## src/rtl/battleship_pkg.sv

```systemverilog
// -----------------------------------------------------------------------------
// battleship_pkg
//   Types and constants shared by the game logic and the board read-out path.
//   - GRID_W / GRID_H : board dimensions in cells
//   - cell_state_e    : 4-bit per-cell state held in the board store
//   - color_e         : 3-bit colour code sent to the display driver
//   - scan_state_e    : scanner FSM states
// -----------------------------------------------------------------------------
package battleship_pkg;

   localparam int GRID_W = 10;
   localparam int GRID_H = 10;

   // Prefixes keep the cell and colour literals apart (both have a SHIP, etc.).
   typedef enum logic [3:0] {
      CELL_EMPTY = 4'd0,
      CELL_SHIP  = 4'd1,
      CELL_MISS  = 4'd2,
      CELL_HIT   = 4'd3,
      CELL_SUNK  = 4'd4
   } cell_state_e;

   typedef enum logic [2:0] {
      COL_WATER  = 3'd0,
      COL_SHIP   = 3'd1,
      COL_MISS   = 3'd2,
      COL_HIT    = 3'd3,
      COL_SUNK   = 3'd4,
      COL_CURSOR = 3'd6,
      COL_ERR    = 3'd7
   } color_e;

   typedef enum logic [1:0] {
      ST_IDLE = 2'd0,
      ST_READ = 2'd1,
      ST_CAP  = 2'd2,
      ST_OUT  = 2'd3
   } scan_state_e;

endpackage

```

## src/rtl/battleship_color_map.sv

```systemverilog
// -----------------------------------------------------------------------------
// battleship_color_map
//   Combinational translation of a board cell into a display colour, with the
//   blinking cursor taking priority over the cell contents.
//   Ports:
//     cell_state_i : raw 4-bit cell state from the board store
//     is_cursor_i  : this cell is the (valid) latched cursor position
//     blink_on_i   : cursor is in its visible blink phase
//     color_o      : 3-bit colour code
// -----------------------------------------------------------------------------
module battleship_color_map
   import battleship_pkg::*;
(
   input  logic [3:0] cell_state_i,
   input  logic       is_cursor_i,
   input  logic       blink_on_i,
   output logic [2:0] color_o
);

   always_comb begin
      color_o = COL_ERR;
      if (is_cursor_i && blink_on_i) begin
         color_o = COL_CURSOR;
      end else begin
         case (cell_state_i)
            CELL_EMPTY: color_o = COL_WATER;
            CELL_SHIP:  color_o = COL_SHIP;
            CELL_MISS:  color_o = COL_MISS;
            CELL_HIT:   color_o = COL_HIT;
            CELL_SUNK:  color_o = COL_SUNK;
            // Codes 5..15 are not legal cell states; flag them visibly.
            default:    color_o = COL_ERR;
         endcase
      end
   end

endmodule

```

## src/rtl/board_pixel_scanner.sv

```systemverilog
// -----------------------------------------------------------------------------
// board_pixel_scanner
//   Scans the GRID_W x GRID_H board store in raster order once per frame_start
//   and streams each cell as a coloured pixel over a valid/ready handshake,
//   overlaying a blinking cursor at the position latched at frame start.
//   Ports:
//     clk, reset           : clock, synchronous active-high reset
//     frame_start          : one-cycle scan request (ignored while busy)
//     cursor_x, cursor_y   : cursor position, latched on an accepted start
//     cell_addr            : board read address y*GRID_W + x (registered)
//     cell_data            : board read data, valid one cycle after cell_addr
//     pix_valid, pix_ready : pixel handshake
//     pix_color            : colour code of the pixel
//     pix_x, pix_y         : pixel coordinates
//     pix_last             : final pixel of the frame
//     busy                 : scan in progress
// -----------------------------------------------------------------------------
module board_pixel_scanner #(
   parameter int GRID_W       = battleship_pkg::GRID_W,
   parameter int GRID_H       = battleship_pkg::GRID_H,
   parameter int BLINK_FRAMES = 16
) (
   input  logic       clk,
   input  logic       reset,
   input  logic       frame_start,
   input  logic [3:0] cursor_x,
   input  logic [3:0] cursor_y,
   output logic [6:0] cell_addr,
   input  logic [3:0] cell_data,
   output logic       pix_valid,
   input  logic       pix_ready,
   output logic [2:0] pix_color,
   output logic [3:0] pix_x,
   output logic [3:0] pix_y,
   output logic       pix_last,
   output logic       busy
);

   import battleship_pkg::*;

   localparam int               CNT_W   = (BLINK_FRAMES > 1) ? $clog2(BLINK_FRAMES) : 1;
   localparam logic [3:0]       X_MAX   = 4'(GRID_W - 1);
   localparam logic [3:0]       Y_MAX   = 4'(GRID_H - 1);
   localparam logic [CNT_W-1:0] CNT_MAX = CNT_W'(BLINK_FRAMES - 1);

   function automatic logic [6:0] addr_of(input logic [3:0] x, input logic [3:0] y);
      return 7'(int'(y) * GRID_W + int'(x));
   endfunction

   scan_state_e      state_q,     state_d;
   logic [3:0]       x_q,         x_d;
   logic [3:0]       y_q,         y_d;
   logic [3:0]       cur_x_q,     cur_x_d;
   logic [3:0]       cur_y_q,     cur_y_d;
   logic             cur_en_q,    cur_en_d;
   logic [6:0]       addr_q,      addr_d;
   logic [2:0]       color_q,     color_d;
   logic [3:0]       px_q,        px_d;
   logic [3:0]       py_q,        py_d;
   logic             last_q,      last_d;
   logic [CNT_W-1:0] frame_cnt_q, frame_cnt_d;
   logic             blink_q,     blink_d;

   logic             is_cursor;
   logic [2:0]       mapped_color;
   logic [3:0]       x_nxt;
   logic [3:0]       y_nxt;

   // An out-of-range latched cursor never matches, so the overlay is off for
   // the whole frame.
   assign is_cursor = cur_en_q && (x_q == cur_x_q) && (y_q == cur_y_q);

   battleship_color_map u_color_map (
      .cell_state_i (cell_data),
      .is_cursor_i  (is_cursor),
      .blink_on_i   (blink_q),
      .color_o      (mapped_color)
   );

   // Raster advance used on a non-final handshake.
   always_comb begin
      x_nxt = x_q + 4'd1;
      y_nxt = y_q;
      if (x_q == X_MAX) begin
         x_nxt = 4'd0;
         y_nxt = y_q + 4'd1;
      end
   end

   always_comb begin
      state_d     = state_q;
      x_d         = x_q;
      y_d         = y_q;
      cur_x_d     = cur_x_q;
      cur_y_d     = cur_y_q;
      cur_en_d    = cur_en_q;
      addr_d      = addr_q;
      color_d     = color_q;
      px_d        = px_q;
      py_d        = py_q;
      last_d      = last_q;
      frame_cnt_d = frame_cnt_q;
      blink_d     = blink_q;

      case (state_q)
         ST_IDLE: begin
            if (frame_start) begin
               cur_x_d  = cursor_x;
               cur_y_d  = cursor_y;
               cur_en_d = (int'(cursor_x) < GRID_W) && (int'(cursor_y) < GRID_H);
               x_d      = 4'd0;
               y_d      = 4'd0;
               addr_d   = 7'd0;
               state_d  = ST_READ;
            end
         end

         // Address is already presented; the store registers it this cycle.
         ST_READ: begin
            state_d = ST_CAP;
         end

         // cell_data is valid now; capture the finished pixel.
         ST_CAP: begin
            color_d = mapped_color;
            px_d    = x_q;
            py_d    = y_q;
            last_d  = (x_q == X_MAX) && (y_q == Y_MAX);
            state_d = ST_OUT;
         end

         ST_OUT: begin
            if (pix_ready) begin
               if (last_q) begin
                  state_d = ST_IDLE;
                  if (frame_cnt_q == CNT_MAX) begin
                     frame_cnt_d = '0;
                     blink_d     = ~blink_q;
                  end else begin
                     frame_cnt_d = frame_cnt_q + CNT_W'(1);
                  end
               end else begin
                  x_d     = x_nxt;
                  y_d     = y_nxt;
                  addr_d  = addr_of(x_nxt, y_nxt);
                  state_d = ST_READ;
               end
            end
         end

         default: state_d = ST_IDLE;
      endcase
   end

   always_ff @(posedge clk) begin
      if (reset) begin
         state_q     <= ST_IDLE;
         x_q         <= 4'd0;
         y_q         <= 4'd0;
         cur_x_q     <= 4'd0;
         cur_y_q     <= 4'd0;
         cur_en_q    <= 1'b0;
         addr_q      <= 7'd0;
         color_q     <= 3'd0;
         px_q        <= 4'd0;
         py_q        <= 4'd0;
         last_q      <= 1'b0;
         frame_cnt_q <= '0;
         blink_q     <= 1'b1;
      end else begin
         state_q     <= state_d;
         x_q         <= x_d;
         y_q         <= y_d;
         cur_x_q     <= cur_x_d;
         cur_y_q     <= cur_y_d;
         cur_en_q    <= cur_en_d;
         addr_q      <= addr_d;
         color_q     <= color_d;
         px_q        <= px_d;
         py_q        <= py_d;
         last_q      <= last_d;
         frame_cnt_q <= frame_cnt_d;
         blink_q     <= blink_d;
      end
   end

   assign cell_addr = addr_q;
   assign pix_valid = (state_q == ST_OUT);
   assign pix_color = color_q;
   assign pix_x     = px_q;
   assign pix_y     = py_q;
   assign pix_last  = last_q;
   assign busy      = (state_q != ST_IDLE);

endmodule

```

## config.mk

```make
export PLATFORM = asap7
export DESIGN_NAME = board_pixel_scanner
export DESIGN_NICKNAME = d
export VERILOG_FILES = /design/src/rtl/battleship_pkg.sv /design/src/rtl/battleship_color_map.sv /design/src/rtl/board_pixel_scanner.sv
export SDC_FILE = /design/constraint.sdc
export NUM_CORES = 1
export LEC_CHECK = 0
export BUFFER_PORTS_ARGS = -buffer_cell BUFx2_ASAP7_75t_R
export CAP_MARGIN = 20
export CELL_PAD_IN_SITES_DETAIL_PLACEMENT = 0
export CELL_PAD_IN_SITES_GLOBAL_PLACEMENT = 1
export CORE_ASPECT_RATIO = 0.7
export CORE_MARGIN = 1
export CORE_UTILIZATION = 49
export CORNER = TC
export CTS_CLUSTER_DIAMETER = 30
export CTS_CLUSTER_SIZE = 8
export DETAILED_ROUTE_END_ITERATION = 7
export GPL_TIMING_DRIVEN = 1
export PLACE_DENSITY_LB_ADDON = 0.15
export SLEW_MARGIN = 5
export SYNTH_ARGS = -nofsm -noshare
export SYNTH_HDL_FRONTEND = slang
export SYNTH_SLANG_ARGS = --single-unit
```

## constraint.sdc

```tcl
# times in ps, capacitances in fF
create_clock -name clk -period 765 [get_ports clk]
set_input_delay 114.75 -clock clk [delete_from_list [all_inputs] [get_ports clk]]
set_output_delay 114.75 -clock clk [all_outputs]
set_load 1 [all_outputs]
```

==> results of run 1 <==
[metrics by stage]
stage | power, mW | util | setup slack (ps) | instances | cell area, um2
after floorplan | 0.0915 | - | 314 | 285 | 35.4
after global placement | 0.0964 | 0.535 | 258 | 353 | 38.0
after detailed placement | 0.0963 | 0.535 | 251 | 353 | 38.0
after CTS | 0.131 | 0.546 | 249 | 361 | 38.7
after global routing | 0.134 | 0.546 | 231 | 361 | 38.7
final | 0.130 | 0.546 | 242 | 361 | 38.7
[cell type report]
class / count / area [um2]
flip-flops and latches: 42 / 12.2
well taps: 52 / 1.52
repair buffers: 36 / 2.62
clock buffers: 8 / 0.758
fillers: 382 / 32.2
inverters: 35 / 1.59
multi-input cells: 188 / 20.0
[layer usage]
layer | routed length [um] | vias to the layer above | part of all wire | global-route usage
M7 | 0 | - | 0 | 0
M6 | 0 | 0 | 0 | 0
M5 | 18 | 0 | 0.026 | 0.0214
M4 | 55 | 27 | 0.080 | 0.0325
M3 | 282 | 129 | 0.41 | 0.134
M2 | 328 | 1312 | 0.48 | 0.205
M1 | - | 1009 | - | -
[synthesized netlist by cell type, types with 2 or more instances]
library cell	count	area, um2
INVx1	33	1.44
MAJx2	2	0.262
FAx1	2	0.408
OA21x2	13	1.33
AOI221x1	2	0.408
AND3x1	19	1.66
AOI21x1	6	0.700
AO32x1	3	0.350
AND2x2	10	0.875
OR2x2	7	0.612
XNOR2x2	8	1.28
OA211x2	20	2.33
AO22x1	3	0.394
INVx3	2	0.146
OR3x1	17	1.49
NAND2x1	19	1.66
OR4x1	9	0.919
DFFHQNx1	42	12.2
OAI21x1	4	0.467
NOR2x1	10	0.875
BUFx2	18	1.31
AO21x1	19	1.66
XOR2x2	7	1.12
[sequential cells by signal (all words and copies together) (netlist names), 3 cells and up]
register     cells
cell_addr        6
cur_x_q          4
cur_y_q          4
frame_cnt_q      4
pix_x            4
pix_y            4
x_q              4
y_q              4
pix_color        3
[cell families (layout without fill, tap and decap cells)]
group	Yosys count	count (layout)	share of synthesized area
DFF	42	42	0.346
and+or+nand+nor	96	96	0.248
AOI/OAI and AO/OA	72	72	0.225
buffers and inverters	55	79	0.0887
adders and majority gates	4	4	0.0190
xor gates and xnor gates	16	16	0.0730
[path summary, 6_finish.rpt]
kind	start	end	slack (ps)	cells after the start
setup reg to reg	x_q[1]	cell_addr[5]	242	12
hold reg to reg	pix_color[1]	pix_color[1]	61	1
hold / removal	pix_color[1]	pix_color[1]	61	1
setup / recovery	x_q[1]	cell_addr[5]	242	12
[cell usage in the layout (no fill, tap or decap), types with 4 or more instances in the layout]
cell and instances:
AOI21x1 6, BUFx2 42, XOR2x2 7, DFFHQNx1 42, NOR2x1 10, OA21x2 13
AND2x2 10, AND3x1 19, NAND2x1 19, INVx1 33, OA211x2 20, XNOR2x2 8
OR3x1 17, OR4x1 9, OAI21x1 4, AO21x1 19, OR2x2 7
[report_power, final]
| group | switching (mW) | total [mW] | internal, mW |
|---|---|---|---|
| clock network | 0.0215 | 0.0372 | 0.0157 |
| logic | 0.00997 | 0.0211 | 0.0111 |
| registers | 0.00297 | 0.0722 | 0.0692 |
==> run_results.csv, run 1 <==
group,metric,value,unit
cts,cts-resized-gates,0,
power,power_leakage,36.4,nW
sta,worst_pin_slew,199,ps
setup_path,path_delay_family,"compound AO/OA/AOI/OAI gates",
drt,ant_nets,0,
hold_path,worstHoldPathType,"reg -> reg",
setup_path,cp-start-kind,"flip-flop",
drt,post_drt_wl_per_cell,1.90,um
placement,dp_hpwl,498,um
setup_path,required,823,ps
sta,timing.final.crit_share,0.684,
global_route,grt_max_degree,32,
setup_path,critPathKind,"reg -> reg",
setup_path,worstPathCellList,"INVx3, OR4x1, OR3x1, OA21x2, XNOR2x2, FAx1, INVx1, OA21x2, AO21x1, OR3x1, AO221x1, AO32x1",
drt,num_vias,2477,
sta,drv_slew,0,
cts,postCtsSetupRepairBufs,0,
run_status,status,"completed",
floorplanning,die-area,111,um2
final_layout,drive_gt1_frac,0.375,
cts,cts_tree,"built",
setup_path,cp-end-kind,"flip-flop",
power,power.density,3370,nW/um2
sta,finalSetupTns,0,ps
drt,drc,0,
global_route,grt_use_total,0.0805,
placement,place_congestion,0.529,
cts,cts_buffer_depth,2,
sta,final_hold_viol_count,0,
floorplanning,initial_core_util,0.499,
cts,clock_latency,55,ps
yosys,ys_ff_latch,42,
drt,wirelength,685,um
yosys,netlist_instances,285,
drt,drt_first_pass_iters,3,
floorplanning,core,70.9,um2
final_layout,syn2layout_area_growth,9.49,%
global_route,grt_pass1_wl,1110,um
floorplanning,fp-row-count,26,
final_layout,antenna_cells,0,
yosys,yosys.cell_types.count,33,
floorplanning,die_h,9.11,um
sta,fin_hold_ws,60.8,ps
final_layout,fin_nets,326,
sta,maxSlewHeadroom,0.379,
cts,cts_buffers,5,
floorplanning,die_x,12.2,um
sta,period_needed,523,ps
global_route,grt_pass1_vias,2277,
flow_run,maxCapViolCount,0,
yosys,synth_area,35.4,um2
cts,hold_buffers,0,
sta,setup_viol,0,
yosys,syn_nets,303,
sta,skew,5.15,ps
power,ir_drop,1.27,mV
yosys,syn_area_per_cell,0.124,um2
setup_path,crit_buf_inv,2,
setup_path,cp_max_fo,8,
setup_path,critPathArrivalTime,581,ps
floorplanning,ios,37,
setup_path,cp_slowest_cell,"DFFHQNx1",
drt,viasPerCell,6.86,
yosys,synth-seq-area-share,0.346,
sta,fmax,1910,MHz
sta,rsz0062_at_grt,"false",
yosys,yosysWarnings,1,
cts,cts.sinks,42,
setup_path,critical_path.max_stage_delay,91,ps
cts,htreeDepth,2,
drt,drt_first_iter_violations,40,
cts,root_buffer,"BUFx2",
yosys,async_flop_share,0,
placement,placement.io_buffers,36,
yosys,synth_flop_cell,"DFFHQNx1",
global_route,overflow,0,
cts,clk_pin_slew,39,ps
No activity file was read; power rests on OpenSTA's default activity.
==> run 2, diff against run 1 <==
--- a/config.mk
+++ b/config.mk
@@ -11,7 +11,7 @@
 export CELL_PAD_IN_SITES_GLOBAL_PLACEMENT = 1
 export CORE_ASPECT_RATIO = 0.7
 export CORE_MARGIN = 1
-export CORE_UTILIZATION = 49
+export CORE_UTILIZATION = 45
 export CORNER = TC
 export CTS_CLUSTER_DIAMETER = 30
 export CTS_CLUSTER_SIZE = 8
==> constraint.sdc (replaced) <==
# times in ps, capacitances in fF
create_clock -name clk -period 550 [get_ports clk]
set_input_delay 82.5 -clock clk [delete_from_list [all_inputs] [get_ports clk]]
set_output_delay 82.5 -clock clk [all_outputs]
set_load 1 [all_outputs]
==> run 2 against run 1 <==
Clock skew is 0.56 ps higher. Global-route usage is 0.70 points lower. Worst setup slack worse by 150 ps. Register-to-register slack worse by 150 ps. Critical path type unchanged.
==> run_results.csv, run 2 (same netlist as run 1, synthesis figures left out) <==
group,metric,value,unit
sta,setup_slack,87.7,ps
placement,placement.io_buffers,36,
drt,drt_first_iter_violations,43,
cts,cts_buffers,5,
setup_path,path_delay_family,"compound AO/OA/AOI/OAI gates",
sta,rsz0062_at_grt,"false",
cts,cts-resized-gates,0,
setup_path,critical_path.max_stage_delay,92,ps
final_layout,drive_gt1_frac,0.383,
hold_path,worstHoldPathType,"in -> reg",
sta,skew,5.71,ps
power,p_comb_frac,0.148,
setup_path,cp_slowest_cell,"DFFHQNx1",
run_status,status,"completed",
cts,hold_buffers,0,
sta,fmax,2160,MHz
sta,worst_pin_slew,204,ps
drt,viasPerCell,6.93,
setup_path,crit_buf_inv,2,
global_route,grt_pass1_vias,2365,
power,switching_share,0.249,
final_layout,final_cell_mix,"42 x DFFHQNx1, 41 x BUFx2, 33 x INVx1",
sta,finalSetupTns,0,ps
cts,cts_tree,"built",
sta,drv_slew,0,
placement,pre_cts_ws,89.8,ps
final_layout,syn2layout_area_growth,11.7,%
floorplanning,die-area,119,um2
global_route,grt_pass1_wl,1120,um
global_route,grt_max_degree,32,
drt,wl_m4,47,um
power,p_int,0.150,mW
floorplanning,core,76.8,um2
setup_path,required,611,ps
placement,place_congestion,0.552,
final_layout,final_common_cell,"DFFHQNx1",
setup_path,cp-end-kind,"flip-flop",
cts,cts_buffer_depth,2,
drt,dr_wl_m3,309,um
power,seqPwrFrac,0.503,
cts,htreeDepth,2,
power,total_power,0.199,mW
final_layout,nFillCells,442,
power,power_leakage,37.9,nW
final_layout,fin_nets,330,
final_layout,postLayoutCellArea,39.5,um2
setup_path,worstPathCellList,"INVx3, OR4x1, OR3x1, OA21x2, XNOR2x2, FAx1, INVx1, OA21x2, AO21x1, OR3x1, AO221x1, AO32x1",
flow_run,maxCapViolCount,0,
power,p_switching,0.0497,mW
setup_path,cp-start-kind,"flip-flop",
sta,final_hold_viol_count,0,
setup_path,critPathArrivalTime,523,ps
power,p_clk_frac,0.349,
drt,drt_first_pass_iters,4,
floorplanning,die_x,12.6,um
final_layout,fin_util,0.514,
final_layout,largest_reg_flops,6,
floorplanning,ios,37,
drt,wl_m2,337,um
cts,cts.sinks,42,
setup_path,critPathKind,"reg -> reg",
floorplanning,initial_core_util,0.461,
power,power.density,5050,nW/um2
cts,postCtsSetupRepairBufs,0,
floorplanning,die_h,9.42,um
power,ir_drop,2.16,mV
drt,drc,0,
sta,maxSlewHeadroom,0.364,
cts,root_buffer,"BUFx2",
cts,clk_pin_slew,42,ps
placement,dpl_cell_area,38.4,um2
cts,clock_latency,56,ps
placement,dp_hpwl,506,um
floorplanning,fp-row-count,27,
drt,num_vias,2543,
global_route,overflow,0,
global_route,grt_use_total,0.0735,
final_layout,antenna_cells,0,
drt,post_drt_wl_per_cell,1.94,um
setup_path,cp_max_fo,8,
sta,setup_viol,0,
sta,timing.final.crit_share,0.841,
sta,period_needed,462,ps
drt,ant_nets,0,
drt,wirelength,711,um
==> run 2: layer usage <==
layer | up-vias | track usage | share of wire
M7 | - | 0 | 0
M6 | 0 | 0 | 0
M5 | 0 | 0.0178 | 0.024
M4 | 25 | 0.0225 | 0.066
M3 | 109 | 0.133 | 0.43
M2 | 1392 | 0.183 | 0.47
M1 | 1017 | - | -
==> run 2: metrics by stage <==
stage / hold WS [ps] / instances
after floorplan: 59.0 / 285
final: 45.1 / 367
after global placement: 62.3 / 359
after CTS: 45.3 / 367
after global routing: 45.3 / 367
after detailed placement: 60.9 / 359
==> run 2: final timing paths <==
check / end / slack [ps] / from / cells past startpoint
setup / recovery: cell_addr[5] / 88 / x_q[1] / 12
hold reg to reg: pix_color[2] / 61 / pix_color[2] / 1
hold / removal: pix_color[1] / 45 / cell_data[1] / 3
setup reg to reg: cell_addr[5] / 88 / x_q[1] / 12
==> run 2: area by class of cell <==
cell class	instances	area, um2	share of cell area
multi-input combinational	188	20.0	0.506
clock buffer	8	1.12	0.0284
tap	54	1.57	0.0399
timing repair buffer	40	2.97	0.0753
inverter	35	1.59	0.0403
sequential	42	12.2	0.310
==> run 2: power groups by stage <==
stage	Clock, mW	Sequential, mW	Combinational [mW]
after detailed placement	0	0.104	0.0297
after global placement	0	0.104	0.0296
after CTS	0.0702	0.100	0.0298
final	0.0697	0.100	0.0295
after global routing	0.0727	0.101	0.0311
after floorplan	0	0.103	0.0239
==> run 2: tightest hold or removal path: stages <==
cell      delay (ps)
BUFx2             16
AOI21x1            8
AOI221x1          13
